`config.mk`:
```
export PLATFORM = asap7
export DESIGN_NAME = mem_port_arbiter_flat
export DESIGN_NICKNAME = d
export VERILOG_FILES = /design/src/rtl/mem_port_arbiter_pkg.sv /design/src/rtl/mem_port_arbiter_if.sv /design/src/rtl/mem_port_arbiter_rr_pick.sv /design/src/rtl/mem_port_arbiter.sv /design/src/flat_wrapper.sv
export SDC_FILE = /design/constraint.sdc
export NUM_CORES = 1
export LEC_CHECK = 0
export ABC_AREA = 1
export BUFFER_PORTS_ARGS = -buffer_cell BUFx2_ASAP7_75t_R
export CORE_AREA = 1 1 9.5 11.8
export CORNER = TC
export DETAILED_ROUTE_END_ITERATION = 10
export DIE_AREA = 0 0 10.5 12.8
export PLACE_DENSITY = 0.67
export REMOVE_ABC_BUFFERS = 1
export SLEW_MARGIN = 20
export SYNTH_ARGS = -nofsm -noshare
export SYNTH_HDL_FRONTEND = slang
export SYNTH_SLANG_ARGS = --single-unit
```
`constraint.sdc`:
```
# times in ps, capacitances in fF
create_clock -name clk -period 630 [get_ports clk]
set_clock_uncertainty 5 [all_clocks]
set_input_delay 94.5 -clock clk [delete_from_list [all_inputs] [get_ports clk]]
set_output_delay 94.5 -clock clk [all_outputs]
set_load 10 [all_outputs]
```
`src/rtl/mem_port_arbiter_pkg.sv`:
```
// Shared definitions for the two-port memory arbiter: state encoding,
// steering select values and default bus widths.
package mem_port_arbiter_pkg;
    localparam int DW_DEF = 8;
    localparam int AW_DEF = 8;
    localparam int CNT_W  = 4;

    localparam logic SEL_A = 1'b0;
    localparam logic SEL_B = 1'b1;

    typedef enum logic [1:0] {
        IDLE = 2'd0,
        BUSY = 2'd1,
        DONE = 2'd2
    } state_t;
endpackage

```
`src/rtl/mem_port_arbiter_if.sv`:
```
// Requester ports plus the shared memory bus of the arbiter.
// The slave modport is the arbiter's view; master is the surrounding pipeline/memory.
interface mem_port_arbiter_if #(
    parameter int DW = 8,
    parameter int AW = 8
);
    logic          a_req;
    logic [AW-1:0] a_addr;
    logic [DW-1:0] a_rdata;
    logic          a_done;
    logic          b_req;
    logic          b_we;
    logic [AW-1:0] b_addr;
    logic [DW-1:0] b_wdata;
    logic [DW-1:0] b_rdata;
    logic          b_done;
    logic          sel;
    logic          mem_en;
    logic          mem_we;
    logic [AW-1:0] mem_addr;
    logic [DW-1:0] mem_wdata;
    logic [DW-1:0] mem_rdata;
    logic          busy;

    modport slave (
        input  a_req, a_addr, b_req, b_we, b_addr, b_wdata, mem_rdata,
        output a_rdata, a_done, b_rdata, b_done, sel, mem_en, mem_we,
               mem_addr, mem_wdata, busy
    );

    modport master (
        output a_req, a_addr, b_req, b_we, b_addr, b_wdata, mem_rdata,
        input  a_rdata, a_done, b_rdata, b_done, sel, mem_en, mem_we,
               mem_addr, mem_wdata, busy
    );
endinterface

```
`src/rtl/mem_port_arbiter_rr_pick.sv`:
```
// Combinational round-robin pick between two requesters; a masked request
// is ignored, and a tie goes to the port that did not win last.
module rr_pick
    import mem_port_arbiter_pkg::*;
(
    input  logic a_req,
    input  logic b_req,
    input  logic mask_a,
    input  logic mask_b,
    input  logic last_grant,
    output logic grant_valid,
    output logic grant_sel
);
    logic a_ok, b_ok;

    always_comb begin
        a_ok        = a_req & ~mask_a;
        b_ok        = b_req & ~mask_b;
        grant_valid = a_ok | b_ok;
        if (a_ok && b_ok) grant_sel = ~last_grant;
        else              grant_sel = b_ok ? SEL_B : SEL_A;
    end
endmodule

```
`src/rtl/mem_port_arbiter.sv`:
```
// Round-robin arbiter sharing one fixed-latency single-ported memory between
// instruction fetch (port A) and the MEM-stage load/store (port B).
module mem_port_arbiter
    import mem_port_arbiter_pkg::*;
#(
    parameter int DW      = DW_DEF,
    parameter int AW      = AW_DEF,
    parameter int MEM_LAT = 2
) (
    input  logic                clk,
    input  logic                reset,
    mem_port_arbiter_if.slave   bus
);
    state_t             state, next_state;
    logic               sel_q, we_q, last_grant, load;
    logic [AW-1:0]      addr_q;
    logic [DW-1:0]      wdata_q, a_rdata_q, b_rdata_q;
    logic [CNT_W-1:0]   cnt;
    logic               grant_valid, grant_sel, mask_a, mask_b;

    // The port finishing in DONE cannot be re-granted in that same cycle.
    assign mask_a = (state == DONE) && (sel_q == SEL_A);
    assign mask_b = (state == DONE) && (sel_q == SEL_B);

    rr_pick u_pick (
        .a_req       (bus.a_req),
        .b_req       (bus.b_req),
        .mask_a      (mask_a),
        .mask_b      (mask_b),
        .last_grant  (last_grant),
        .grant_valid (grant_valid),
        .grant_sel   (grant_sel)
    );

    always_comb begin
        next_state = state;
        load       = 1'b0;
        case (state)
            IDLE: if (grant_valid) begin
                next_state = BUSY;
                load       = 1'b1;
            end
            BUSY: if (cnt == '0) next_state = DONE;
            DONE: begin
                if (grant_valid) begin
                    next_state = BUSY;
                    load       = 1'b1;
                end else begin
                    next_state = IDLE;
                end
            end
            default: next_state = IDLE;
        endcase
    end

    always_ff @(posedge clk or posedge reset) begin
        if (reset) begin
            state      <= IDLE;
            sel_q      <= SEL_A;
            we_q       <= 1'b0;
            addr_q     <= '0;
            wdata_q    <= '0;
            a_rdata_q  <= '0;
            b_rdata_q  <= '0;
            last_grant <= SEL_B;
            cnt        <= '0;
        end else begin
            state <= next_state;
            if (load) begin
                sel_q      <= grant_sel;
                addr_q     <= grant_sel ? bus.b_addr : bus.a_addr;
                we_q       <= grant_sel & bus.b_we;
                last_grant <= grant_sel;
                cnt        <= CNT_W'(MEM_LAT - 1);
                if (grant_sel) wdata_q <= bus.b_wdata;
            end else if (state == BUSY && cnt != '0) begin
                cnt <= cnt - 1'b1;
            end
            if (state == BUSY && cnt == '0) begin
                if (sel_q == SEL_B) b_rdata_q <= bus.mem_rdata;
                else                a_rdata_q <= bus.mem_rdata;
            end
        end
    end

    assign bus.sel       = sel_q;
    assign bus.mem_en    = (state == BUSY);
    assign bus.mem_we    = (state == BUSY) && we_q;
    assign bus.mem_addr  = addr_q;
    assign bus.mem_wdata = wdata_q;
    assign bus.busy      = (state != IDLE);
    assign bus.a_done    = (state == DONE) && (sel_q == SEL_A);
    assign bus.b_done    = (state == DONE) && (sel_q == SEL_B);
    assign bus.a_rdata   = a_rdata_q;
    assign bus.b_rdata   = b_rdata_q;
endmodule

```
`src/flat_wrapper.sv`:
```
// flat-port wrapper written by rule: the top's interface ports become plain ports
module mem_port_arbiter_flat import mem_port_arbiter_pkg::*;
#(
    parameter int DW      = DW_DEF,
    parameter int AW      = AW_DEF,
    parameter int MEM_LAT = 2
)
  (clk, reset, bus_a_req, bus_a_addr, bus_b_req, bus_b_we, bus_b_addr, bus_b_wdata, bus_mem_rdata, bus_a_rdata, bus_a_done, bus_b_rdata, bus_b_done, bus_sel, bus_mem_en, bus_mem_we, bus_mem_addr, bus_mem_wdata, bus_busy);
  mem_port_arbiter_if #(.DW(DW), .AW(AW)) bus_i ();
  input  logic clk;
  input  logic reset;
  input wire logic [$bits(bus_i.a_req)-1:0] bus_a_req;
  input wire logic [$bits(bus_i.a_addr)-1:0] bus_a_addr;
  input wire logic [$bits(bus_i.b_req)-1:0] bus_b_req;
  input wire logic [$bits(bus_i.b_we)-1:0] bus_b_we;
  input wire logic [$bits(bus_i.b_addr)-1:0] bus_b_addr;
  input wire logic [$bits(bus_i.b_wdata)-1:0] bus_b_wdata;
  input wire logic [$bits(bus_i.mem_rdata)-1:0] bus_mem_rdata;
  output wire logic [$bits(bus_i.a_rdata)-1:0] bus_a_rdata;
  output wire logic [$bits(bus_i.a_done)-1:0] bus_a_done;
  output wire logic [$bits(bus_i.b_rdata)-1:0] bus_b_rdata;
  output wire logic [$bits(bus_i.b_done)-1:0] bus_b_done;
  output wire logic [$bits(bus_i.sel)-1:0] bus_sel;
  output wire logic [$bits(bus_i.mem_en)-1:0] bus_mem_en;
  output wire logic [$bits(bus_i.mem_we)-1:0] bus_mem_we;
  output wire logic [$bits(bus_i.mem_addr)-1:0] bus_mem_addr;
  output wire logic [$bits(bus_i.mem_wdata)-1:0] bus_mem_wdata;
  output wire logic [$bits(bus_i.busy)-1:0] bus_busy;
  assign bus_i.a_req = bus_a_req;
  assign bus_i.a_addr = bus_a_addr;
  assign bus_i.b_req = bus_b_req;
  assign bus_i.b_we = bus_b_we;
  assign bus_i.b_addr = bus_b_addr;
  assign bus_i.b_wdata = bus_b_wdata;
  assign bus_i.mem_rdata = bus_mem_rdata;
  assign bus_a_rdata = bus_i.a_rdata;
  assign bus_a_done = bus_i.a_done;
  assign bus_b_rdata = bus_i.b_rdata;
  assign bus_b_done = bus_i.b_done;
  assign bus_sel = bus_i.sel;
  assign bus_mem_en = bus_i.mem_en;
  assign bus_mem_we = bus_i.mem_we;
  assign bus_mem_addr = bus_i.mem_addr;
  assign bus_mem_wdata = bus_i.mem_wdata;
  assign bus_busy = bus_i.busy;
  mem_port_arbiter #(.DW(DW), .AW(AW), .MEM_LAT(MEM_LAT)) u_core (.clk(clk), .reset(reset), .bus(bus_i));
endmodule
```
## Word-level counts from Yosys, hierarchy flattened

Index checks and enable logic that the tools add are counted.

- Bits in registers: 41
- Word-level logic and storage cells: 49
- Input port bits: 37

- Add/sub/neg operators: 1
- Equal/unequal tests: 4
- Reductions and logical operators: 16
- Bitwise logic cells: 8
- Mux-type cells: 11

Operator list:

| cell | count |
|---|---|
| two-way mux 4 bit | 2 |
| two-way mux 8 bit | 1 |
| AND reduction 2 bit | 4 |
| logical AND 1 bit | 6 |
| case mux 2 bit (3 select lines) | 1 |
| two-way mux 1 bit | 5 |
| logical NOT 4 bit | 1 |
| two-way mux 2 bit | 2 |
| inequality test 2 x 1 -> 1 bit, second input constant | 2 |
| NOT 1 bit | 4 |
| nonzero test 2 bit | 2 |
| nonzero test 4 bit | 1 |
| subtractor 4 x 1 -> 4 bit, second input constant | 1 |
| bitwise AND 1 bit | 3 |
| == test 2 x 1 -> 1 bit, second input constant | 1 |
| == test 2 bit, second input constant | 1 |
| logical NOT 2 bit | 1 |
| OR reduction 2 bit | 1 |
| bitwise OR 1 bit | 1 |

## Depth between registers and ports, before layout

Gate-level depths: netlist of run 1.

- Depth after elaboration: 8
- Mapped depth: 7
- Depth with buffers taken out: 7

## Modules after synthesis

From an unflattened synthesis of run 1, not the netlist that was laid out.

- Cells, all modules: 228
- Area, all modules: 33.140 µm²

By module, submodules not included:

| module | instances | area each (µm²) | cells each | seq. area each (µm²) |
|---|---|---|---|---|
| mem_port_arbiter | 1 | 32.557 | 222 | 15.542 |
| rr_pick | 1 | 0.583 | 6 | 0.000 |

## Worst setup path before layout of run 1

Ideal clock, no wire load.

- Path kind: register to output
- Start: reg u_core.sel_q (netlist: u_core.bus.sel)
- End: out bus_a_done
- Path slack: 286.8 ps
- Data arrival time: 243.7 ps
- Cell stages (with the launch flop): 5
- Data required time: 530.5 ps
- Cell sequence: DFFASRHQNx1 > INVx1 > BUFx2 > BUFx2 > NOR2x1

- Word-level cells in the longest chain between the ends: 2

Ends and longest elaborated chain:

| element | line | RTL |
|---|---|---|
| start: declaration | mem_port_arbiter.sv:15 | `logic sel_q, we_q, last_grant, load;` |
| start signal: assignment | mem_port_arbiter.sv:70 | `sel_q <= grant_sel;` |
| NOT 1 bit | mem_port_arbiter.sv:92 | `assign bus.a_done = (state == DONE) && (sel_q == SEL_A);` |
| logical AND 1 bit | mem_port_arbiter.sv:92 |  |
| end: declaration | flat_wrapper.sv:20 | `output wire logic [$bits(bus_i.a_done)-1:0] bus_a_done;` |

Every way passes these cells.

## Worst setup path in the final report of run 1

- Start: reg u_core.state[0]
- End: reg u_core.wdata_q[0] (netlist: u_core.bus.mem_wdata[0])

- Word-level cells in the longest chain between the ends: 8
- Elaborated cells on any way between the ends: 16

Ends and longest elaborated chain:

| element | line | RTL |
|---|---|---|
| start: declaration | mem_port_arbiter.sv:14 | `state_t state, next_state;` |
| start signal: assignment | mem_port_arbiter.sv:68 | `state <= next_state;` |
| == test 2 bit | mem_port_arbiter.sv:22, mem_port_arbiter.sv:23, mem_port_arbiter.sv:38 |  |
| logical AND 1 bit, on equally long branches | mem_port_arbiter.sv:22, mem_port_arbiter.sv:23 |  |
| NOT 1 bit, on equally long branches | mem_port_arbiter_rr_pick.sv:17, mem_port_arbiter_rr_pick.sv:18 |  |
| bitwise AND 1 bit, on equally long branches | mem_port_arbiter_rr_pick.sv:17, mem_port_arbiter_rr_pick.sv:18 |  |
| bitwise OR 1 bit | mem_port_arbiter_rr_pick.sv:19 | `grant_valid = a_ok \| b_ok;` |
| two-way mux 1 bit | mem_port_arbiter.sv:39, mem_port_arbiter.sv:45 |  |
| two-way mux 1 bit | - |  |
| AND reduction 2 bit (no source line) * | - |  |
| end signal: assignment | mem_port_arbiter.sv:75 | `if (grant_sel) wdata_q <= bus.b_wdata;` |
| end: declaration | mem_port_arbiter.sv:17 | `logic [DW-1:0] wdata_q, a_rdata_q, b_rdata_q;` |

Every way passes the cells marked *; elsewhere a longest branch is shown, timed or not.
A chain may end at the register's enable or synchronous reset.

==> metrics, run 1 <==
longest individual stage delay on the worst path about 100 ps; power density over the cells around 13000 nW/um^2; M3 Wirelength slightly above 300 um; final HPWL from detailed placement 481 um; Critical R2R Launch u_core.state[0]$_DFFE_PP0P_; internal cell power roughly 0.24 mW; final period demand of the worst path 376 ps; synthesis-stage register bit count 41; top cell family by delay on the critical path compound AO/OA/AOI/OAI gates; CORE AREA 88.7 um^2; achievable frequency ~2700 MHz; synthesized instance count approximately 240; Net Sw Power ~0.31 mW; DIE WIDTH between 10 and 15 um; share of async-settable or async-resettable flops after synthesis 100%; final-layout fill cell count 540; violation count after the first detailed-routing iteration 89; length of routed M4 wiring around 64 um; setup slack of the most critical reg-to-reg path ~250 ps; synthesized area divided by synthesized cell count 0.140 um^2; H-tree depth 2; starting density of the core roughly 38%; setup_tns 0 ps; worst skew pair latency 54 ps; critical path's slowest cell DFFASRHQNx1_ASAP7_75t_R; Root Buffer BUFx2_ASAP7_75t_R; Cells after DPL about 420; worst min-delay path category input pin to flip-flop; clock slew at the register clock pins of the worst setup and hold paths 40 ps; quantity of gates resized following cts 0; number of library cell types mapped by synthesis 19; Max Cap Violations 0; end of the worst register-to-register path u_core.bus.mem_wdata[0]$_DFFE_PP0P_; post-synthesis instance area ~33 um^2; setup repair after global routing missed its margin no; worst-path cell chain INVx3 -> NOR2x2 -> AOI21x1 -> OAI21x1 -> NOR2x2 -> INVx3 -> OAI21x1; Worst Path Required 659 ps; DR pass1 iterations 3; total power ~0.54 mW; part of the total power dissipated in sequential elements roughly 28%; share of the clock period used by the worst path after layout between 50% and 60%; Max Buffers Root-to-Sink 2; aggregate global-route resource usage just under 6%; final weighted congestion in routability-driven placement around 0.53; Crit Path Category flip-flop to flip-flop; global-route wire length before repair 1.02 mm; Wirelength per Cell around 1.4 um; cell types with the highest counts after synthesis INVx1_ASAP7_75t_R (50), DFFASRHQNx1_ASAP7_75t_R (41), OAI21x1_ASAP7_75t_R (38), NAND2x1_ASAP7_75t_R (28), AO21x1_ASAP7_75t_R (20); nets approximately 390; CTS Hold Buffers Added 0; total number of vias 2259; LEAKAGE around 25 nW; vias per cell between 5 and 6; largest cells by area after synthesis DFFASRHQNx1_ASAP7_75t_R (47%), OAI21x1_ASAP7_75t_R (13%), NAND3x1_ASAP7_75t_R (7.7%); hold slack between 40 and 50 ps; Final Hold Violating Endpoints 0; number of non-filler instances in the completed layout ~430; I/O Pins 75; port bufs 74; Hold Path Stages 3; vertical extent of the die between 10 and 15 um; Synthesis Warnings 1; hold worst-path end u_core.we_q$_DFFE_PP0P_; via count of the first global-routing pass 2358; Util after Layout between 40% and 50%; Setup violations, final 0; Clk pwr share under 10%; layout cell share with drive strength beyond 1 roughly 28%; critical path data arrival time ~410 ps; transition time of the tightest slew-check pin 213 ps; critical-path maximum fanout 17; Critical path buffers and inverters 2; final antenna diode count 0; CTS tree built; outcome finished clean; category of the worst setup path capture point flip-flop; post-detailed-routing wire length approximately 620 um; headroom to the max-slew limit between 30% and 40%; cell accounting for the most synthesized area DFFASRHQNx1_ASAP7_75t_R; num rows 39; Logic pwr share roughly 65%; antenna-violating nets left 0; sum of overflow across all layers after global routing 0; post-synth top area share 46.6%; DRT M2 WL about 220 um; Clock Sink Count 41; buffer count from post-CTS setup fixing 0; largest net degree at the start of global routing between 40 and 50; layout overhead on the synthesized area 28.2%; Worst Reg-to-Reg Cells 7; most used flip-flop cell after synthesis DFFASRHQNx1_ASAP7_75t_R; library cell with the highest instance count after synthesis INVx1_ASAP7_75t_R; Die Outline Area between 100 and 150 um^2; Max VDD drop between 2 and 3 mV; startpoint of the worst hold path bus_b_we; pins over their slew limit 0; Seq/Total Area, Yosys 46.6%; number of buffers inserted during clock tree synthesis 5; Net Sw Frac between 50 and 60%; CP startpoint kind flip-flop; total DRC errors in the routed layout 0
cell type report:
class / count / area [um^2] / area share (%)
clock buffer: 6 / 0.569 / 1.33
clock inverter: 2 / 0.146 / 0.341
inverter: 53 / 2.43 / 5.69
multi-input combinational: 132 / 14.5 / 33.8
sequential: 41 / 15.5 / 36.3
tap: 78 / 2.27 / 5.32
tie: 41 / 1.79 / 4.19
timing repair buffer: 76 / 5.57 / 13.0
metrics by stage:
stage / setup WS [ps] / area (um^2)
2_1_floorplan: 127 / 34.2
3_3_place_gp: 267 / 42.1
3_5_place_dp: 256 / 42.1
4_1_cts: 251 / 42.8
5_1_grt: 235 / 42.8
6_report: 254 / 42.8
tightest hold or removal path, delay by kind of cell:
kind / cells / cell delay (ps)
buffers and inverters: 2 / 23
AOI/OAI and AO/OA: 1 / 8
metal layers:
metal | GRT usage [%] | part of all wire [%] | vias to the layer above
M5 | 1.83 | 4.4 | 0
M2 | 12.0 | 36 | 1197
M3 | 11.9 | 49 | 113
M6 | 0 | 0 | 0
M7 | 0 | 0 | -
M1 | - | - | 913
M4 | 2.65 | 10 | 36
cell usage in the layout, fill, tap and decap left out:
| cell | n |
|---|---|
| BUFx2_ASAP7_75t_R | 79 |
| INVx1_ASAP7_75t_R | 49 |
| DFFASRHQNx1_ASAP7_75t_R | 41 |
| TIEHIx1_ASAP7_75t_R | 41 |
| OAI21x1_ASAP7_75t_R | 38 |
| NAND2x1_ASAP7_75t_R | 28 |
| AO21x1_ASAP7_75t_R | 20 |
| NAND3x1_ASAP7_75t_R | 16 |
| NOR2x1_ASAP7_75t_R | 10 |
| NOR2x2_ASAP7_75t_R | 6 |
| AOI21x1_ASAP7_75t_R | 6 |
| INVx3_ASAP7_75t_R | 4 |
| NAND2x2_ASAP7_75t_R | 2 |
| OR2x2_ASAP7_75t_R | 2 |
| AND3x1_ASAP7_75t_R | 2 |
| AND2x2_ASAP7_75t_R | 2 |
| BUFx3_ASAP7_75t_R | 2 |
| INVx4_ASAP7_75t_R | 1 |
| INVx2_ASAP7_75t_R | 1 |
| BUFx10_ASAP7_75t_R | 1 |
registers in the layout, summed over array words and instances (netlist names), 2 cells and up:
| register | count |
|---|---|
| u_core.bus.a_rdata | 8 |
| u_core.bus.b_rdata | 8 |
| u_core.bus.mem_addr | 8 |
| u_core.bus.mem_wdata | 8 |
| u_core.cnt | 4 |
| u_core.state | 2 |
worst max-delay path by stage:
stage | from | endpoint | slack (ps) | depth (start not counted)
after floorplan | u_core.bus.sel$_DFFE_PP0P_ | u_core.bus.mem_wdata[0]$_DFFE_PP0P_ | 127 | 6
after global placement | u_core.state[0]$_DFFE_PP0P_ | u_core.bus.mem_wdata[0]$_DFFE_PP0P_ | 267 | 7
after detailed placement | u_core.state[0]$_DFFE_PP0P_ | u_core.bus.mem_wdata[6]$_DFFE_PP0P_ | 256 | 7
after CTS | u_core.state[0]$_DFFE_PP0P_ | u_core.bus.mem_wdata[6]$_DFFE_PP0P_ | 251 | 7
after global routing | u_core.state[0]$_DFFE_PP0P_ | u_core.bus.mem_wdata[0]$_DFFE_PP0P_ | 235 | 7
final | u_core.state[0]$_DFFE_PP0P_ | u_core.bus.mem_wdata[0]$_DFFE_PP0P_ | 254 | 7
power by group through the flow:
stage / sequential [mW] / combinational (mW) / clock (mW)
finish: 0.150 / 0.352 / 0.0414
global route: 0.152 / 0.367 / 0.0450
CTS: 0.150 / 0.356 / 0.0428
detailed placement: 0.153 / 0.355 / 0
global placement: 0.152 / 0.353 / 0
floorplan: 0.157 / 0.285 / 0
logic make-up after synthesis:
family	count (synthesis)	synth area share [%]
and+or+nand+nor	68	22.7
other	1	0.131
AOI/OAI and AO/OA	64	20.6
buffers and inverters	64	10.0
DFF	41	46.6
Note: power is estimated with default switching activity, not from simulation.
==> run 2, diff against run 1 <==
==> constraint.sdc (replaced) <==
# times in ps, capacitances in fF
create_clock -name clk -period 375 [get_ports clk]
set_clock_uncertainty 5 [all_clocks]
set_input_delay 56.25 -clock clk [delete_from_list [all_inputs] [get_ports clk]]
set_output_delay 56.25 -clock clk [all_outputs]
set_load 10 [all_outputs]
==> run 2 against run 1 <==
Compared with the run above: routed wire length grew 1.1%; combinational power grew 70%; utilization rose by 0.48 points; global-route usage grew 0.17 points; worst hold slack worse by 39 ps; register-to-register slack worse by 190 ps; worst setup slack worse by 230 ps; power grew 69%; critical path type is now flip-flop to output port.
==> metrics, run 2 (synthesis results as in run 1) <==
outcome finished clean; nets 392 (+1.3%); largest net degree at the start of global routing 31 (-26%); final HPWL from detailed placement 495 um (+2.8%); quantity of gates resized following cts 0 (unchanged); DIE WIDTH 10.5 um (unchanged); number of buffers inserted during clock tree synthesis 5 (unchanged); pins over their slew limit 0 (unchanged); Critical R2R Launch u_core.state[0]$_DFFE_PP0P_; critical path data arrival time 289 ps (-117 ps); Cells after DPL 426 (+1.2%); sum of overflow across all layers after global routing 0 (unchanged); aggregate global-route resource usage 5.98% (+0.17 points); setup slack of the most critical reg-to-reg path 62 ps (-191 ps); longest individual stage delay on the worst path 69 ps (-32 ps); total number of vias 2313 (+2.4%); total DRC errors in the routed layout 0 (unchanged); Final Hold Violating Endpoints 0 (unchanged); starting density of the core 37.6% (unchanged); CTS Hold Buffers Added 0 (unchanged); LEAKAGE 25.4 nW (+2.2%); Die Outline Area 134 um^2 (unchanged); via count of the first global-routing pass 2275 (-3.5%); port bufs 74 (unchanged); transition time of the tightest slew-check pin 141 ps (-71.6 ps); CTS tree built; layout overhead on the synthesized area 29.4%; category of the worst setup path capture point output port; post-detailed-routing wire length 624 um (+1.1%); layout cell share with drive strength beyond 1 29.5% (+1.0 points); I/O Pins 75 (unchanged); Clock Sink Count 41 (unchanged); CP startpoint kind flip-flop; Max Buffers Root-to-Sink 2 (unchanged); antenna-violating nets left 0 (unchanged); CORE AREA 88.7 um^2 (unchanged); final weighted congestion in routability-driven placement 0.499 (-6.2%); clock slew at the register clock pins of the worst setup and hold paths 42 ps (about the same); Max Cap Violations 0 (unchanged); Crit Path Category flip-flop to output port; setup repair after global routing missed its margin no; headroom to the max-slew limit 55.9% (+22 points); most frequent cells in the layout BUFx2_ASAP7_75t_R (79), INVx1_ASAP7_75t_R (49), DFFASRHQNx1_ASAP7_75t_R (41), TIEHIx1_ASAP7_75t_R (41), OAI21x1_ASAP7_75t_R (38); Max VDD drop 5.97 mV (+100%); launch point of the critical path u_core.bus.sel$_DFFE_PP0P_; buffer count from post-CTS setup fixing 0 (unchanged); Root Buffer BUFx2_ASAP7_75t_R; critical path's slowest cell DFFASRHQNx1_ASAP7_75t_R; DR pass1 iterations 2 (-1); H-tree depth 2 (unchanged); Wirelength per Cell 1.44 um (about the same); Worst Path Required 314 ps (-346 ps); vias per cell 5.33 (+1.2%); total power 0.919 mW (+69%); critical-path maximum fanout 11 (-6); worst skew pair latency 55 ps (about the same); worst min-delay path category input pin to asynchronous set/reset pin; final period demand of the worst path 350 ps; violation count after the first detailed-routing iteration 47 (-47%); number of non-filler instances in the completed layout 434 (+1.2%); share of the clock period used by the worst path after layout between 90 and 100%; global-route wire length before repair 1.05 mm (+2.7%); Util after Layout 48.7% (+0.48 points); most frequent standard cell in the layout excluding fill and tap cells BUFx2_ASAP7_75t_R; achievable frequency roughly 2900 MHz; vertical extent of the die 12.8 um (unchanged); final antenna diode count 0 (unchanged); worst-path cell chain INVx1 -> BUFx3 -> NOR2x1 -> BUFx2; power density over the cells 21300 nW/um^2 (+68%); Setup violations, final 0 (unchanged); num rows 39 (unchanged)
[run 2: through the flow]
stage               worst slack [ps]  setup TNS (ps)  instance area (um^2)  hold WS [ps]
floorplan                       -128           -2790                  34.2          51.7
detailed placement              65.1               0                  42.5          55.0
global placement                69.2               0                  42.5          54.9
finish                          24.8               0                  43.2          4.51
global route                    6.76               0                  43.2          2.41
CTS                             20.3               0                  43.2          3.78
[run 2: power breakdown]
| part | internal, mW | leakage (nW) | switching [mW] |
|---|---|---|---|
| Combinational | 0.158 | 17.7 | 0.440 |
| Sequential | 0.215 | 7.00 | 0.0357 |
| Clock | 0.0250 | 0.759 | 0.0444 |
| Total | 0.399 | 25.4 | 0.521 |
[run 2: path summary, 6_finish.rpt]
check                                                            to  cells past startpoint
worst min register to register            u_core.cnt[1]$_DFFE_PP0P_                      1
worst min-delay path              u_core.bus.b_rdata[6]$_DFFE_PP0P_                      2
worst max register to register   u_core.bus.mem_addr[6]$_DFFE_PP0P_                      6
max in group asynchronous       u_core.bus.mem_wdata[3]$_DFFE_PP0P_                      3
worst max-delay path                                     bus_a_done                      4
min in group clk                            u_core.we_q$_DFFE_PP0P_                      3
[run 2: worst max-delay path, delay by kind of cell, from the launching register on]
kind / cells / cell delay (ps)
buffers and inverters: 3 / 143
flip-flops: 1 / 69
AND/OR/NAND/NOR: 1 / 20
[run 2: layout make-up]
cell class	instances	area, um^2
clock buffers	6	0.539
clock inverters	2	0.160
multi-input cells	132	14.5
inverters	53	2.43
repair buffers	81	6.01
tie cells	41	1.79
fillers	503	45.5
well taps	78	2.27
flip-flops and latches	41	15.5
[run 2: metal layers]
layer	share of wire, %	wire, um	vias up	global-route usage (%)
M1	-	-	923	-
M2	37	228	1223	12.8
M3	48	298	127	11.8
M4	11	66	40	2.80
M5	4.8	30	0	1.98
M6	0	0	0	0
M7	0	0	-	0
==> run 3, diff against run 2 <==
--- a/config.mk
+++ b/config.mk
@@ -9,9 +9,10 @@
 export BUFFER_PORTS_ARGS = -buffer_cell BUFx2_ASAP7_75t_R
 export CORE_AREA = 1 1 9.5 11.8
 export CORNER = TC
+export CTS_BUF_LIST = BUFx8_ASAP7_75t_R
 export DETAILED_ROUTE_END_ITERATION = 10
 export DIE_AREA = 0 0 10.5 12.8
-export PLACE_DENSITY = 0.67
+export PLACE_DENSITY_LB_ADDON = 0.12
 export REMOVE_ABC_BUFFERS = 1
 export SLEW_MARGIN = 20
 export SYNTH_ARGS = -nofsm -noshare
==> run 3 against run 2 <==
Compared with the run above: register-to-register slack gained 16 ps; critical endpoint unchanged; power grew 3.0%; clock power grew 38%; highest routed layer unchanged; combinational power is essentially flat.
==> metrics, run 3 (synthesis results as in run 1) <==
most frequent standard cell in the layout excluding fill and tap cells BUFx2_ASAP7_75t_R; total DRC errors in the routed layout 0 (unchanged); final antenna diode count 0 (unchanged); post-detailed-routing wire length 620 um (-0.64%); sum of overflow across all layers after global routing 0 (unchanged); hold slack 18.5 ps (+14.0 ps); share of the clock period used by the worst path after layout 88.2% (-5.2 points); Wirelength per Cell 1.43 um (-0.64%); layout cell share with drive strength beyond 1 29.2% (-0.28 points); vertical extent of the die 12.8 um (unchanged); clock slew at the register clock pins of the worst setup and hold paths 15 ps (-26 ps); achievable frequency 3020 MHz (+5.9%); internal cell power 0.431 mW (+8.2%); layout overhead on the synthesized area 30.9%; outcome finished clean; Setup violations, final 0 (unchanged); CP startpoint kind flip-flop; transition time of the tightest slew-check pin 135 ps (-5.88 ps); DR pass1 iterations 3 (+1); LEAKAGE 26.3 nW (+3.3%); Clk pwr share 10.1% (+2.5 points); Net Sw Frac 54.4% (-2.2 points); port bufs 74 (unchanged); DIE WIDTH 10.5 um (unchanged); Logic pwr share 63.2% (-2.0 points); vias per cell 5.21 (-2.2%); final weighted congestion in routability-driven placement 0.528 (+5.7%); aggregate global-route resource usage 6.08% (+0.11 points); number of buffers inserted during clock tree synthesis 5 (unchanged); global-route wire length before repair 1.05 mm (unchanged); sequential cell area 15.5 um^2 (unchanged); violation count after the first detailed-routing iteration 39 (-17%); Max Cap Violations 0 (unchanged); Root Buffer BUFx8_ASAP7_75t_R; Max Buffers Root-to-Sink 2 (unchanged); CTS tree built; Crit Path Category flip-flop to output port; Final Hold Violating Endpoints 0 (unchanged); Net Sw Power 0.515 mW (-0.96%); headroom to the max-slew limit 57.7% (+1.8 points); antenna-violating nets left 0 (unchanged); CTS Hold Buffers Added 0 (unchanged); final-layout fill cell count 545 (+8.3%); Clock Sink Count 41 (unchanged); quantity of gates resized following cts 0 (unchanged); setup_tns 0 ps (unchanged); most frequent cells in the layout BUFx2_ASAP7_75t_R (74), INVx1_ASAP7_75t_R (50), DFFASRHQNx1_ASAP7_75t_R (41), TIEHIx1_ASAP7_75t_R (41), OAI21x1_ASAP7_75t_R (38); CORE AREA 88.7 um^2 (unchanged); critical path data arrival time 269 ps (-20 ps); Die Outline Area 134 um^2 (unchanged); final period demand of the worst path 331 ps (-19.5 ps); power density over the cells 21700 nW/um^2 (+1.9%); category of the worst setup path capture point output port; num rows 39 (unchanged); I/O Pins 75 (unchanged); critical-path maximum fanout 12 (+1); total number of vias 2262 (-2.2%); area of the multi-input gates 14.5 um^2 (unchanged); total power 0.947 mW (+3.0%); nets 393 (+0.26%); Worst Path Required 314 ps (about the same); final HPWL from detailed placement 487 um (-1.5%); largest net degree at the start of global routing 25 (-19%); Max VDD drop 4.40 mV (-26%); starting density of the core 37.6% (unchanged); worst min-delay path category input pin to asynchronous set/reset pin; buffer count from post-CTS setup fixing 0 (unchanged); part of the total power dissipated in sequential elements 26.7% (-0.6 points); via count of the first global-routing pass 2290 (+0.66%); H-tree depth 2 (unchanged); pins over their slew limit 0 (unchanged); worst skew pair latency 48 ps (-8 ps); setup repair after global routing missed its margin no
[run 3: worst max-delay path, cell delays in order (launching register included)]
cell                     delay, ps
DFFASRHQNx1_ASAP7_75t_R         61
INVx1_ASAP7_75t_R               53
BUFx3_ASAP7_75t_R               50
NOR2x1_ASAP7_75t_R              18
BUFx2_ASAP7_75t_R               38
[run 3: area by class of cell]
cell class | count | share of cell area [%]
clock buffer | 6 | 2.40
clock inverter | 1 | 0.100
inverter | 53 | 5.57
multi-input combinational | 132 | 33.1
sequential | 41 | 35.6
tap | 78 | 5.21
tie | 41 | 4.10
timing repair buffer | 82 | 13.9
[run 3: routing by layer]
layer  wire length (um)  global-route usage (%)
M3                  285                    11.4
M4                   76                    3.43
M6                    0                       0
M5                   34                    2.63
M7                    0                       0
M2                  224                    12.6
[run 3: final timing paths]
| path | from | endpoint | slack, ps | cells after the start |
|---|---|---|---|---|
| setup / recovery | u_core.bus.sel$_DFFE_PP0P_ | bus_a_done | 44 | 4 |
| hold reg to reg | u_core.cnt[1]$_DFFE_PP0P_ | u_core.cnt[1]$_DFFE_PP0P_ | 55 | 1 |
| hold / removal | reset | u_core.bus.mem_wdata[1]$_DFFE_PP0P_ | 19 | 2 |
| setup reg to reg | u_core.state[0]$_DFFE_PP0P_ | u_core.bus.a_rdata[4]$_DFFE_PP0P_ | 78 | 6 |
| min in group clk | bus_b_wdata[2] | u_core.bus.mem_wdata[2]$_DFFE_PP0P_ | 20 | 3 |
| max in group asynchronous | reset | u_core.bus.a_rdata[4]$_DFFE_PP0P_ | 262 | 3 |
[run 3: through the flow]
stage | area [um^2] | util, % | cells | setup slack (ps)
2_1_floorplan | 34.2 | - | 267 | -128
3_3_place_gp | 42.6 | 48.0 | 427 | 79.8
3_5_place_dp | 42.6 | 48.0 | 427 | 75.7
4_1_cts | 43.7 | 49.3 | 434 | 40.5
5_1_grt | 43.7 | 49.3 | 434 | 33.2
6_report | 43.7 | 49.3 | 434 | 44.3
[run 3: power groups by stage]
stage	sequential (mW)	clock, mW	combinational (mW)
floorplan	0.263	0	0.478
global placement	0.257	0	0.601
detailed placement	0.257	0	0.605
CTS	0.254	0.0981	0.606
global route	0.257	0.103	0.626
finish	0.253	0.0957	0.598
